[config.mk]
export PLATFORM = asap7
export DESIGN_NAME = maze_walker
export DESIGN_NICKNAME = d
export VERILOG_FILES = /design/src/rtl/maze_walker.sv
export SDC_FILE = /design/constraint.sdc
export NUM_CORES = 1
export LEC_CHECK = 0
export BUFFER_PORTS_ARGS = -buffer_cell BUFx2_ASAP7_75t_R
export CAP_MARGIN = 20
export CORE_MARGIN = 1
export CORE_UTILIZATION = 35
export CORNER = BC
export CTS_BUF_LIST = BUFx8_ASAP7_75t_R
export CTS_CLUSTER_DIAMETER = 5
export CTS_CLUSTER_SIZE = 14
export DETAILED_ROUTE_END_ITERATION = 10
export PLACE_DENSITY = 0.68
export SLEW_MARGIN = 15
export SYNTH_ARGS = -nofsm -noshare
export SYNTH_HDL_FRONTEND = slang
export SYNTH_SLANG_ARGS = --single-unit
[constraint.sdc]
# times in ps, capacitances in fF
create_clock -name clk -period 455 [get_ports clk]
set_input_delay 91 -clock clk [delete_from_list [all_inputs] [get_ports clk]]
set_output_delay 91 -clock clk [all_outputs]
set_load 2 [all_outputs]
[src/rtl/maze_walker.sv]
// maze_walker: wall-follower maze solver with a left/right-hand rule selected
// at run start, grid-boundary awareness, a saturating step counter with
// timeout, and found/failed status.
// Optional feature: define MAZE_WALKER_PATH_EN to keep a visited-cell map on
// `path`. Without it, `path` reads as all zero and there is no path storage.
module maze_walker #(
    parameter int SIZE      = 9,
    parameter int N         = $clog2(SIZE),
    parameter int MAX_STEPS = 1023,
    parameter int SW        = 10
) (
    input  logic                      clk,
    input  logic                      rst,
    input  logic                      start,
    input  logic                      hand,
    input  logic [SIZE-1:0][SIZE-1:0] maze,
    output logic [N-1:0]              x,
    output logic [N-1:0]              y,
    output logic                      busy,
    output logic                      done,
    output logic                      found,
    output logic                      timeout,
    output logic [SW-1:0]             steps,
    output logic [SIZE-1:0][SIZE-1:0] path
);

    typedef enum logic [2:0] {
        IDLE, FIND_EXIT, FIND_ENTRY, VISIT, PICK, MOVE, DONE
    } state_t;

    // Headings: adding 1 turns right, subtracting 1 turns left.
    localparam logic [1:0] HN = 2'd0, HE = 2'd1, HS = 2'd2, HW = 2'd3;
    localparam logic [N-1:0]  LAST = N'(SIZE - 1);
    localparam logic [SW-1:0] MAXS = SW'(MAX_STEPS);

    state_t        state, state_n;
    logic [N-1:0]  x_n, y_n, ex, ex_n;
    logic [1:0]    hd, hd_n;
    logic          hand_q, hand_n;
    logic [SW-1:0] steps_n;
    logic          found_n, timeout_n;
    logic [3:0]    opn;
    logic [1:0]    c0, c1, c2, c3;

    // Open neighbours per heading; anything beyond the grid edge is a wall.
    always_comb begin
        opn[HN] = (y != '0)   && !maze[y - N'(1)][x];
        opn[HE] = (x != LAST) && !maze[y][x + N'(1)];
        opn[HS] = (y != LAST) && !maze[y + N'(1)][x];
        opn[HW] = (x != '0)   && !maze[y][x - N'(1)];
        c0 = hand_q ? hd - 2'd1 : hd + 2'd1;
        c1 = hd;
        c2 = hand_q ? hd + 2'd1 : hd - 2'd1;
        c3 = hd + 2'd2;
    end

    // Next-state, datapath updates and status outputs.
    always_comb begin
        state_n   = state;
        x_n       = x;
        y_n       = y;
        ex_n      = ex;
        hd_n      = hd;
        hand_n    = hand_q;
        steps_n   = steps;
        found_n   = found;
        timeout_n = timeout;
        busy      = (state != IDLE) && (state != DONE);
        done      = (state == DONE);
        case (state)
            IDLE, DONE: if (start) begin
                state_n   = FIND_EXIT;
                x_n       = '0;
                y_n       = '0;
                ex_n      = '0;
                hd_n      = HS;
                hand_n    = hand;
                steps_n   = '0;
                found_n   = 1'b0;
                timeout_n = 1'b0;
            end
            FIND_EXIT: begin
                if (!maze[SIZE-1][ex]) state_n = FIND_ENTRY;
                else if (ex == LAST)   state_n = DONE;
                else                   ex_n = ex + N'(1);
            end
            FIND_ENTRY: begin
                if (!maze[0][x])     state_n = VISIT;
                else if (x == LAST)  state_n = DONE;
                else                 x_n = x + N'(1);
            end
            VISIT: begin
                if (x == ex && y == LAST) begin
                    found_n = 1'b1;
                    state_n = DONE;
                end else if (steps == MAXS) begin
                    timeout_n = 1'b1;
                    state_n   = DONE;
                end else begin
                    state_n = PICK;
                end
            end
            PICK: begin
                state_n = MOVE;
                if      (opn[c0]) hd_n = c0;
                else if (opn[c1]) hd_n = c1;
                else if (opn[c2]) hd_n = c2;
                else if (opn[c3]) hd_n = c3;
                else              state_n = DONE;
            end
            MOVE: begin
                case (hd)
                    HN:      y_n = y - N'(1);
                    HE:      x_n = x + N'(1);
                    HS:      y_n = y + N'(1);
                    default: x_n = x - N'(1);
                endcase
                steps_n = (steps == '1) ? steps : steps + SW'(1);
                state_n = VISIT;
            end
            default: state_n = IDLE;
        endcase
    end

    // State and datapath registers.
    always_ff @(posedge clk or negedge rst) begin
        if (!rst) begin
            state   <= IDLE;
            x       <= '0;
            y       <= '0;
            ex      <= '0;
            hd      <= HS;
            hand_q  <= 1'b0;
            steps   <= '0;
            found   <= 1'b0;
            timeout <= 1'b0;
        end else begin
            state   <= state_n;
            x       <= x_n;
            y       <= y_n;
            ex      <= ex_n;
            hd      <= hd_n;
            hand_q  <= hand_n;
            steps   <= steps_n;
            found   <= found_n;
            timeout <= timeout_n;
        end
    end

`ifdef MAZE_WALKER_PATH_EN
    logic [SIZE-1:0][SIZE-1:0] path_q;
    logic path_clr, path_set;
    assign path_clr = ((state == IDLE) || (state == DONE)) && start;
    assign path_set = (state == VISIT);

    // Visited-cell map: cleared on each accepted start, marked on every visit.
    always_ff @(posedge clk or negedge rst) begin
        if (!rst)          path_q <= '0;
        else if (path_clr) path_q <= '0;
        else if (path_set) path_q[y][x] <= 1'b1;
    end
    assign path = path_q;
`else
    assign path = '0;
`endif

endmodule

==> impl_metrics.json, run 1 <==
{
  "grt_pass1_vias": 6351,
  "htreeDepth": 2,
  "fin_setup_tns_ps": 0,
  "setup_viol": 0,
  "insertedDiodeCount": 0,
  "grt_overflow": 0,
  "io_buffers": 106,
  "clk_latency_ps": 37,
  "ios": 188,
  "syn_area_um2": 79.3,
  "wirelength_um": 2150,
  "postCtsHoldBufs": 0,
  "final_hold_viol_count": 0,
  "final.setup_skew_ps": 2.43,
  "cts_setup_buffers": 0,
  "vias_per_cell": 7.47,
  "p_leak_uw": 0.0502,
  "drc": 0,
  "vias": 7192,
  "synth.avg_cell_area_um2": 0.106,
  "ys_ff_latch": 30,
  "fill_cells": 1208,
  "fin_util": 0.391,
  "nets": 937,
  "drtIter0Drc": 301,
  "reg2reg_slack_ps": 72,
  "place_hpwl_um": 1740,
  "hold_start": "found$_DFFE_PN0P_",
  "regToRegStartpoint": "y[1]$_DFFE_PN0P_",
  "required_ps": 477,
  "first_pass_iters": 4,
  "post_drt_wl_per_cell_um": 2.24,
  "finalCritPeriodShare": 0.842,
  "arrival_ps": 405,
  "yosys_warnings": 1,
  "max_clock_freq_mhz": 2610,
  "root_buffer": "BUFx8",
  "dieWidth_um": 17.1,
  "peakVddDrop_uv": 4670,
  "die_area_um2": 291,
  "rsz0062_at_grt": "no",
  "synth_top_area_frac": 0.143,
  "slew_headroom": 0.619,
  "die_y_um": 17.1,
  "end_kind": "flop",
  "final_common_cell": "BUFx2",
  "yosys.area.top_type": "DFFASRHQNx1",
  "route.antenna.remaining_nets": 0,
  "post_cts_resized": 0,
  "path_clk_slew_ps": 11,
  "period_minus_slack_ps": 383,
  "gp_congestion": 0.612,
  "row_count": 55,
  "setup.worst_path.start": "y[1]$_DFFE_PN0P_",
  "grt_start_max_net_pins": 72,
  "area_delta_synth_final_pct": 9.76,
  "ys.flop_type": "DFFASRHQNx1",
  "core_area_um2": 223,
  "async_flop_share": 1.00,
  "numCtsBuffers": 5,
  "startpoint_type": "flop",
  "maxSlewViolCount": 0,
  "gr-usage-all-layers": 0.0862,
  "status": "finished, final reports clean",
  "grt_pass1_wl_um": 3240,
  "ys_seq_area_frac": 0.143,
  "cts.sinks": 30,
  "worstHoldPathType": "flop to flop",
  "cap_violations": 0,
  "crit_type": "flop to flop",
  "synthCells": 751,
  "drive_gt1_frac": 0.382,
  "tightest_slew_ps": 122,
  "clockBufferDepth": 2,
  "start_util": 0.356,
  "ys_types": 41,
  "crit_fanout": 50,
  "synth_area_leaders": "DFFASRHQNx1 (14%), OA211x2 (13%), BUFx2 (10%)",
  "p_per_area_nw_per_um2": 18500,
  "tritoncts": "built",
  "final_cell_mix": "BUFx2 (106), OA211x2 (91), TIELOx1 (81), INVx1 (77), AO21x1 (69)"
}
==> sequential cells by signal, indices dropped and copies added, names as in the netlist <==
| name | cells |
|---|---|
| found | 1 |
| hand_q | 1 |
| timeout | 1 |
| c1 | 2 |
| steps | 10 |
| ex | 4 |
| x | 4 |
| state | 3 |
| y | 4 |
==> report_power, final <==
part           switching (µW)  total (µW)  internal [µW]  leakage [µW]
logic                     685        1340            655        0.0460
clock network            40.9         102           61.4       0.00101
registers                52.5         168            116       0.00319
==> critical path, cell delays in order (launching register included) <==
cell and delay (ps):
DFFASRHQNx1 48, INVx2 36, OA211x2 55, OR3x1 24, AO221x1 22, OA211x2 25, AO21x1 17, OA211x2 27
OR4x1 35, OR2x2 25, NOR2x1 8, OA21x2 15, AO21x2 12
==> cell usage after synthesis (8+ instances only) <==
master	count
INVx1	77
BUFx2	114
XNOR2x2	20
OR2x2	18
OAI21x1	10
BUFx3	13
AND2x2	39
OR4x1	16
OA211x2	91
AND3x1	26
DFFASRHQNx1	30
NAND2x1	59
NOR2x1	11
OA21x2	21
AND4x1	15
AO32x1	8
AO21x1	69
AO221x1	20
AOI211x1	8
OR3x1	41
==> final timing paths <==
| check | endpoint | cells after the start |
|---|---|---|
| setup reg to reg | c1[1]$_DFFE_PN1P_ | 12 |
| hold reg to reg | found$_DFFE_PN0P_ | 2 |
| hold / removal | found$_DFFE_PN0P_ | 2 |
| setup / recovery | c1[1]$_DFFE_PN1P_ | 12 |
| min in group asynchronous | timeout$_DFFE_PN0P_ | 1 |
| max in group asynchronous | c1[1]$_DFFE_PN1P_ | 1 |
==> logic make-up after synthesis <==
logic type	synth area share
AO/OA/AOI/OAI	0.368
AND/OR/NAND/NOR	0.272
buffers and inverters	0.173
flip-flops	0.143
XOR/XNOR	0.0426
other	0.00110
==> per-stage QoR <==
stage | power (µW) | hold slack, ps | std cells | worst slack [ps] | instance area [µm²]
after global placement | 1500 | 46.1 | 955 | 89.5 | 85.9
after floorplan | 1390 | 44.5 | 860 | 117 | 84.1
after CTS | 1600 | 46.8 | 963 | 82.7 | 87.1
after global routing | 1670 | 48.2 | 963 | 65.9 | 87.1
final | 1610 | 46.6 | 963 | 72.0 | 87.1
after detailed placement | 1500 | 46.4 | 955 | 84.9 | 85.9
==> area by class of cell <==
type,instances,area (µm²),area share
tie,111,4.86,0.0558
sequential,30,11.4,0.131
tap,110,3.21,0.0368
clock inverter,2,0.146,0.00167
clock buffer,6,1.05,0.0121
inverter,80,3.54,0.0407
multi-input combinational,508,54.2,0.622
timing repair buffer,116,8.72,0.100
==> metal layers <==
| layer | wire length, µm | global-route usage |
|---|---|---|
| M2 | 797 | 0.209 |
| M3 | 966 | 0.160 |
| M4 | 283 | 0.0273 |
| M5 | 107 | 0.0254 |
| M6 | 0 | 0 |
| M7 | 0 | 0 |
Note: power is estimated with default switching activity, not from simulation.
==> run 2: changes to the inputs <==
Settings changed: ABC_AREA set to 1, PLACE_DENSITY 0.68 to 0.67.
Clock period 455 ps to 370 ps, I/O delays scaled along.
==> run 2 against run 1 <==
  * Die area grew 16%
  * Fmax grew 6.0%
  * Final cell count grew 22%
  * Synthesized area grew 18%
  * Sequential power grew 32%
  * Routed wire length grew 15%
  * Via count grew 11%
  * Critical endpoint unchanged
  * First-iteration DRC count shrank 20%
  * Non-clock buffer count grew 19
  * Clock power grew 24%
  * Critical path depth grew 6
  * Combinational power grew 73%
==> impl_metrics.json, run 2 <==
{
  "drc": 0,
  "p_per_area_nw_per_um2": 25500,
  "final.setup_skew_ps": 2.20,
  "core_area_um2": 264,
  "tritoncts": "built",
  "drt-m2-wl_um": 857,
  "finalPower_uw": 2660,
  "routed-wl-m4_um": 246,
  "crit_type": "flop to flop",
  "end_kind": "flop",
  "area_delta_synth_final_pct": 11.3,
  "post-place-cells": 1168,
  "wirelength_um": 2480,
  "regMostFlops": "steps",
  "arrival_ps": 385,
  "hold_slack_ps": 39.8,
  "drive_gt1_frac": 0.234,
  "place_hpwl_um": 2120,
  "finalCritPeriodShare": 0.977,
  "yosys.area.top_type": "NAND2x1",
  "post_drt_wl_per_cell_um": 2.10,
  "grt_overflow": 0,
  "yosys_warnings": 1,
  "route.antenna.remaining_nets": 0,
  "vias_per_cell": 6.75,
  "crit_fanout": 42,
  "max_clock_freq_mhz": 2770,
  "io_buffers": 106,
  "worstHoldPathType": "flop to flop",
  "fin_cells": 1178,
  "pre_cts_ws_ps": 5.86,
  "synth_top_area_frac": 0.138,
  "root_buffer": "BUFx8",
  "cts.sinks": 30,
  "startpoint_type": "flop",
  "fin_ws_ps": 8.65,
  "ys_seq_area_frac": 0.121,
  "ios": 188,
  "drtIter0Drc": 240,
  "ys_ff_latch": 30,
  "p_leak_uw": 0.0605,
  "path_clk_slew_ps": 11,
  "htreeDepth": 2,
  "grt_pass1_wl_um": 3800,
  "insertedDiodeCount": 0,
  "clockBufferDepth": 2,
  "first_pass_iters": 4,
  "tightest_slew_ps": 113,
  "synth_area_leaders": "NAND2x1 (14%), AOI21x1 (12%), DFFASRHQNx1 (12%)",
  "setup_viol": 0,
  "clk_latency_ps": 37,
  "grt_pass1_vias": 7354,
  "vias": 7955,
  "peakVddDrop_uv": 5510,
  "gr-usage-all-layers": 0.0867,
  "yosysMostFrequentCell": "NAND2x1",
  "synthCells": 928,
  "nets": 1142,
  "maxSlewViolCount": 0,
  "status": "finished, final reports clean",
  "final_cell_mix": "NAND2x1 (147), INVx1 (124), BUFx2 (106), AOI21x1 (98), OAI21x1 (86)",
  "synth.avg_cell_area_um2": 0.101,
  "fin_setup_tns_ps": 0,
  "synthTopCellsByCount": "NAND2x1 (148), INVx1 (125), BUFx2 (103), AOI21x1 (98), OAI21x1 (86)",
  "required_ps": 393,
  "final_hold_viol_count": 0,
  "final_common_cell": "NAND2x1",
  "dr_wl_m3_um": 1280,
  "async_flop_share": 1.00,
  "die_y_um": 18.4,
  "start_util": 0.355,
  "syn_area_um2": 93.8,
  "cap_violations": 0,
  "die_area_um2": 338,
  "period_minus_slack_ps": 361,
  "largest_reg_flops": 10,
  "numCtsBuffers": 5,
  "grt_start_max_net_pins": 43,
  "ys_types": 34,
  "rsz0062_at_grt": "no",
  "slew_headroom": 0.648,
  "gp_congestion": 0.615,
  "ys.flop_type": "DFFASRHQNx1",
  "row_count": 60,
  "dieWidth_um": 18.4
}
==> run 2: what timing repair did <==
| action | CTS | global route |
|---|---|---|
| setup endpoints to repair | 0 | 2 |
| gates resized for setup | 0 | 3 |
| hold buffers | 0 | 0 |
| setup buffers | 0 | 2 |
==> run 2: layer usage <==
layer | GRT usage | up-vias | share of wire
M7 | 0 | - | 0
M4 | 0.0176 | 138 | 0.099
M3 | 0.190 | 534 | 0.52
M5 | 0.0192 | 0 | 0.037
M2 | 0.191 | 4214 | 0.35
M1 | - | 3069 | -
M6 | 0 | 0 | 0
==> run 2: worst paths after layout <==
path / depth (start not counted) / endpoint / slack, ps / startpoint
min in group asynchronous: 1 / c1[0]$_DFFE_PN0P_ / 51 / rst
worst min register to register: 1 / steps[0]$_DFFE_PN0P_ / 40 / steps[0]$_DFFE_PN0P_
worst max register to register: 18 / c1[1]$_DFFE_PN1P_ / 9 / y[1]$_DFFE_PN0P_
worst min-delay path: 1 / steps[0]$_DFFE_PN0P_ / 40 / steps[0]$_DFFE_PN0P_
max in group asynchronous: 1 / c1[1]$_DFFE_PN1P_ / 279 / rst
worst max-delay path: 18 / c1[1]$_DFFE_PN1P_ / 9 / y[1]$_DFFE_PN0P_
==> run 2: power by group <==
group	total, µW	internal, µW	leakage, µW	switching (µW)
Combinational	2320	847	0.0563	1470
Sequential	221	159	0.00319	62.3
Clock	126	75.5	0.00101	50.6
Total	2660	1080	0.0605	1580
==> run 2: stage by stage <==
stage,util,area [µm²]
2_1_floorplan,-,98.6
3_3_place_gp,0.390,103
3_5_place_dp,0.390,103
4_1_cts,0.394,104
5_1_grt,0.395,104
6_report,0.395,104
==> run 2: layout make-up <==
type | instances | area (µm²)
Timing Repair Buffer | 135 | 10.7
Tie cell | 111 | 4.86
Fill cell | 1391 | 160
Tap cell | 120 | 3.50
Clock inverter | 2 | 0.146
Inverter | 133 | 5.99
Clock buffer | 6 | 1.05
Sequential cell | 30 | 11.4
Multi-Input combinational cell | 641 | 66.9
==> run 2: cells by family (layout without fill, tap and decap cells) <==
| logic type | Yosys count | count (layout) | synth area share |
|---|---|---|---|
| AOI/OAI and AO/OA | 284 | 284 | 0.345 |
| other | 2 | 111 | 0.000932 |
| xor gates and xnor gates | 15 | 15 | 0.0256 |
| and+or+nand+nor | 342 | 342 | 0.341 |
| buffers and inverters | 255 | 276 | 0.166 |
| DFF | 30 | 30 | 0.121 |
==> run 2: critical path: stages, from the launching register on <==
cell         delay, ps
DFFASRHQNx1         58
XOR2x2              33
BUFx6f              26
AO21x1              29
AOI21x1             13
INVx1               10
AOI21x1             11
NOR2x1              11
AOI21x1             11
NOR2x1              10
OAI21x1             15
NAND2x1             13
NAND2x1             17
NAND2x2             12
NOR2x2              13
NAND2x2             10
INVx2                7
OAI21x1              9
NAND2x2             12
==> run 3: changes to the inputs <==
Settings changed: ABC_AREA 1 to 0, PLACE_DENSITY 0.67 to 0.6.
==> run 3 against run 2 <==
  * Utilization rose by 0.35 points
  * Power fell by 23%
  * First-iteration DRC count rose by 21%
  * Global-route usage rose by 0.30 points
  * Register-to-register slack got worse by 9 ps
  * Non-clock buffer count fell by 2
  * Routed wire length fell by 9.7%
  * Sequential share of layout area rose by 1.9 points
  * Fmax fell by 2.3%
  * Combinational power fell by 26%
==> impl_metrics.json, run 3 (synthesis results as in run 1) <==
{
  "cap_violations": 0,
  "setup_viol": 0,
  "vias": 7271,
  "place_hpwl_um": 1830,
  "r2r_cells": 13,
  "final_hold_viol_count": 0,
  "drt-m2-wl_um": 849,
  "wirelength_um": 2240,
  "tritoncts": "built",
  "fin_area_um2": 88.9,
  "dr_wl_m3_um": 1050,
  "dieWidth_um": 17.1,
  "pwr-share-clk": 0.062,
  "gp_congestion": 0.589,
  "io_buffers": 106,
  "grt_overflow": 0,
  "final_cell_mix": "BUFx2 (106), OA211x2 (91), TIELOx1 (81), INVx1 (77), AO21x1 (69)",
  "register_area_um2": 11.4,
  "regToRegStartpoint": "y[1]$_DFFE_PN0P_",
  "clockBufferDepth": 2,
  "drtIter0Drc": 291,
  "clk_latency_ps": 37,
  "cts.sinks": 30,
  "routed-wl-m4_um": 218,
  "highest_layer": "M5",
  "reg2reg_slack_ps": 0.09,
  "period_minus_slack_ps": 370,
  "drc": 0,
  "fill_cells": 1275,
  "numCtsBuffers": 5,
  "arrival_ps": 393,
  "regMostFlops": "steps",
  "first_pass_iters": 4,
  "die_y_um": 17.1,
  "max_clock_freq_mhz": 2700,
  "status": "finished, final reports clean",
  "p_leak_uw": 0.0524,
  "hold_start": "found$_DFFE_PN0P_",
  "fin_setup_tns_ps": 0,
  "cp_slowest_stage_delay_ps": 48,
  "gr-usage-all-layers": 0.0897,
  "vias_per_cell": 7.42,
  "root_buffer": "BUFx8",
  "grt_start_max_net_pins": 49,
  "peakVddDrop_uv": 4880,
  "crit_top_cell": "OA211x2",
  "p_sw_uw": 975,
  "startpoint_type": "flop",
  "post_drt_wl_per_cell_um": 2.28,
  "setup.worst_path.start": "y[1]$_DFFE_PN0P_",
  "p_per_area_nw_per_um2": 22900,
  "slowest_stage": "OA211x2",
  "rr_endpoint": "c1[1]$_DFFE_PN1P_",
  "critPathTopFamily": "compound AO/OA/AOI/OAI gates",
  "row_count": 55,
  "end_kind": "flop",
  "largest_reg_flops": 10,
  "placed_cell_area_um2": 87.6,
  "path_clk_slew_ps": 11,
  "insertedDiodeCount": 0,
  "finalCritPeriodShare": 1.00,
  "endpoint": "c1[1]$_DFFE_PN1P_",
  "die_area_um2": 291,
  "crit_type": "flop to flop",
  "p_seq_frac": 0.101,
  "drive_gt1_frac": 0.394,
  "path_cells": "BUFx6f -> BUFx6f -> OA211x2 -> OR3x1 -> AO221x1 -> OA211x2 -> AO21x1 -> OA211x2 -> OR4x1 -> OR2x2 -> NOR2x1 -> OA21x2 -> AO21x2",
  "multi_input_area_um2": 54.2,
  "area_delta_synth_final_pct": 12.1,
  "path_depth": 13,
  "grt_pass1_wl_um": 3330,
  "final.setup_skew_ps": 2.14,
  "grt_pass1_vias": 6483,
  "p_sw_frac": 0.478,
  "maxSlewViolCount": 0,
  "htreeDepth": 2,
  "core_area_um2": 223,
  "crit_buf_inv": 2,
  "required_ps": 393,
  "rsz0062_at_grt": "no",
  "tightest_slew_ps": 112,
  "slew_headroom": 0.649,
  "nets": 954,
  "power_frac_comb": 0.838,
  "route.antenna.remaining_nets": 0,
  "fin_util": 0.399,
  "worstHoldPathType": "flop to flop",
  "ios": 188,
  "final_common_cell": "BUFx2",
  "start_util": 0.356,
  "crit_fanout": 48,
  "p_int_uw": 1060
}
[run 3: metrics by stage]
stage                     hold WS [ps]  std cells  total power (µW)  setup slack, ps
after floorplan                   44.5        860              1710             31.7
after global placement            46.2        971              1900             13.3
after detailed placement          46.7        971              1900             10.7
after CTS                         47.0        979              2030             7.31
after global routing              47.8        980              2110             2.42
final                             46.7        980              2040           0.0947
[run 3: routing by layer]
layer | vias up | GRT usage
M2 | 3916 | 0.207
M7 | - | 0
M6 | 0 | 0
M3 | 501 | 0.174
M4 | 118 | 0.0266
M1 | 2736 | -
M5 | 0 | 0.0299
[run 3: layout make-up]
class	instances	share of cell area
timing repair buffer	133	0.119
multi-input combinational	508	0.609
tie	111	0.0546
clock inverter	2	0.00164
sequential	30	0.128
inverter	80	0.0400
clock buffer	6	0.0118
tap	110	0.0361
[run 3: worst register-to-register path, stage by stage, from the launching register on]
cell,delay [ps]
DFFASRHQNx1,42
BUFx6f,18
BUFx6f,19
OA211x2,70
OR3x1,21
AO221x1,20
OA211x2,25
AO21x1,18
OA211x2,28
OR4x1,35
OR2x2,25
NOR2x1,8
OA21x2,15
AO21x2,12
[run 3: worst min-delay path by stage]
stage | to | cells after the start
floorplan | steps[9]$_DFFE_PN0P_ | 1
finish | found$_DFFE_PN0P_ | 2
CTS | found$_DFFE_PN0P_ | 2
detailed placement | steps[9]$_DFFE_PN0P_ | 1
global placement | steps[9]$_DFFE_PN0P_ | 1
global route | steps[9]$_DFFE_PN0P_ | 1
[run 3: repair_timing]
action / CTS / global route
setup endpoints to repair: 0 / 2
hold endpoints to repair: 0 / 0
setup buffers: 0 / 1
hold buffers: 0 / 0
gates resized for setup: 0 / 1
[run 3: power by group through the flow]
stage	clock network, µW	logic, µW	registers [µW]
global placement	0	1690	209
floorplan	0	1540	169
finish	125	1710	205
detailed placement	0	1690	209
CTS	127	1690	207
global route	132	1770	209
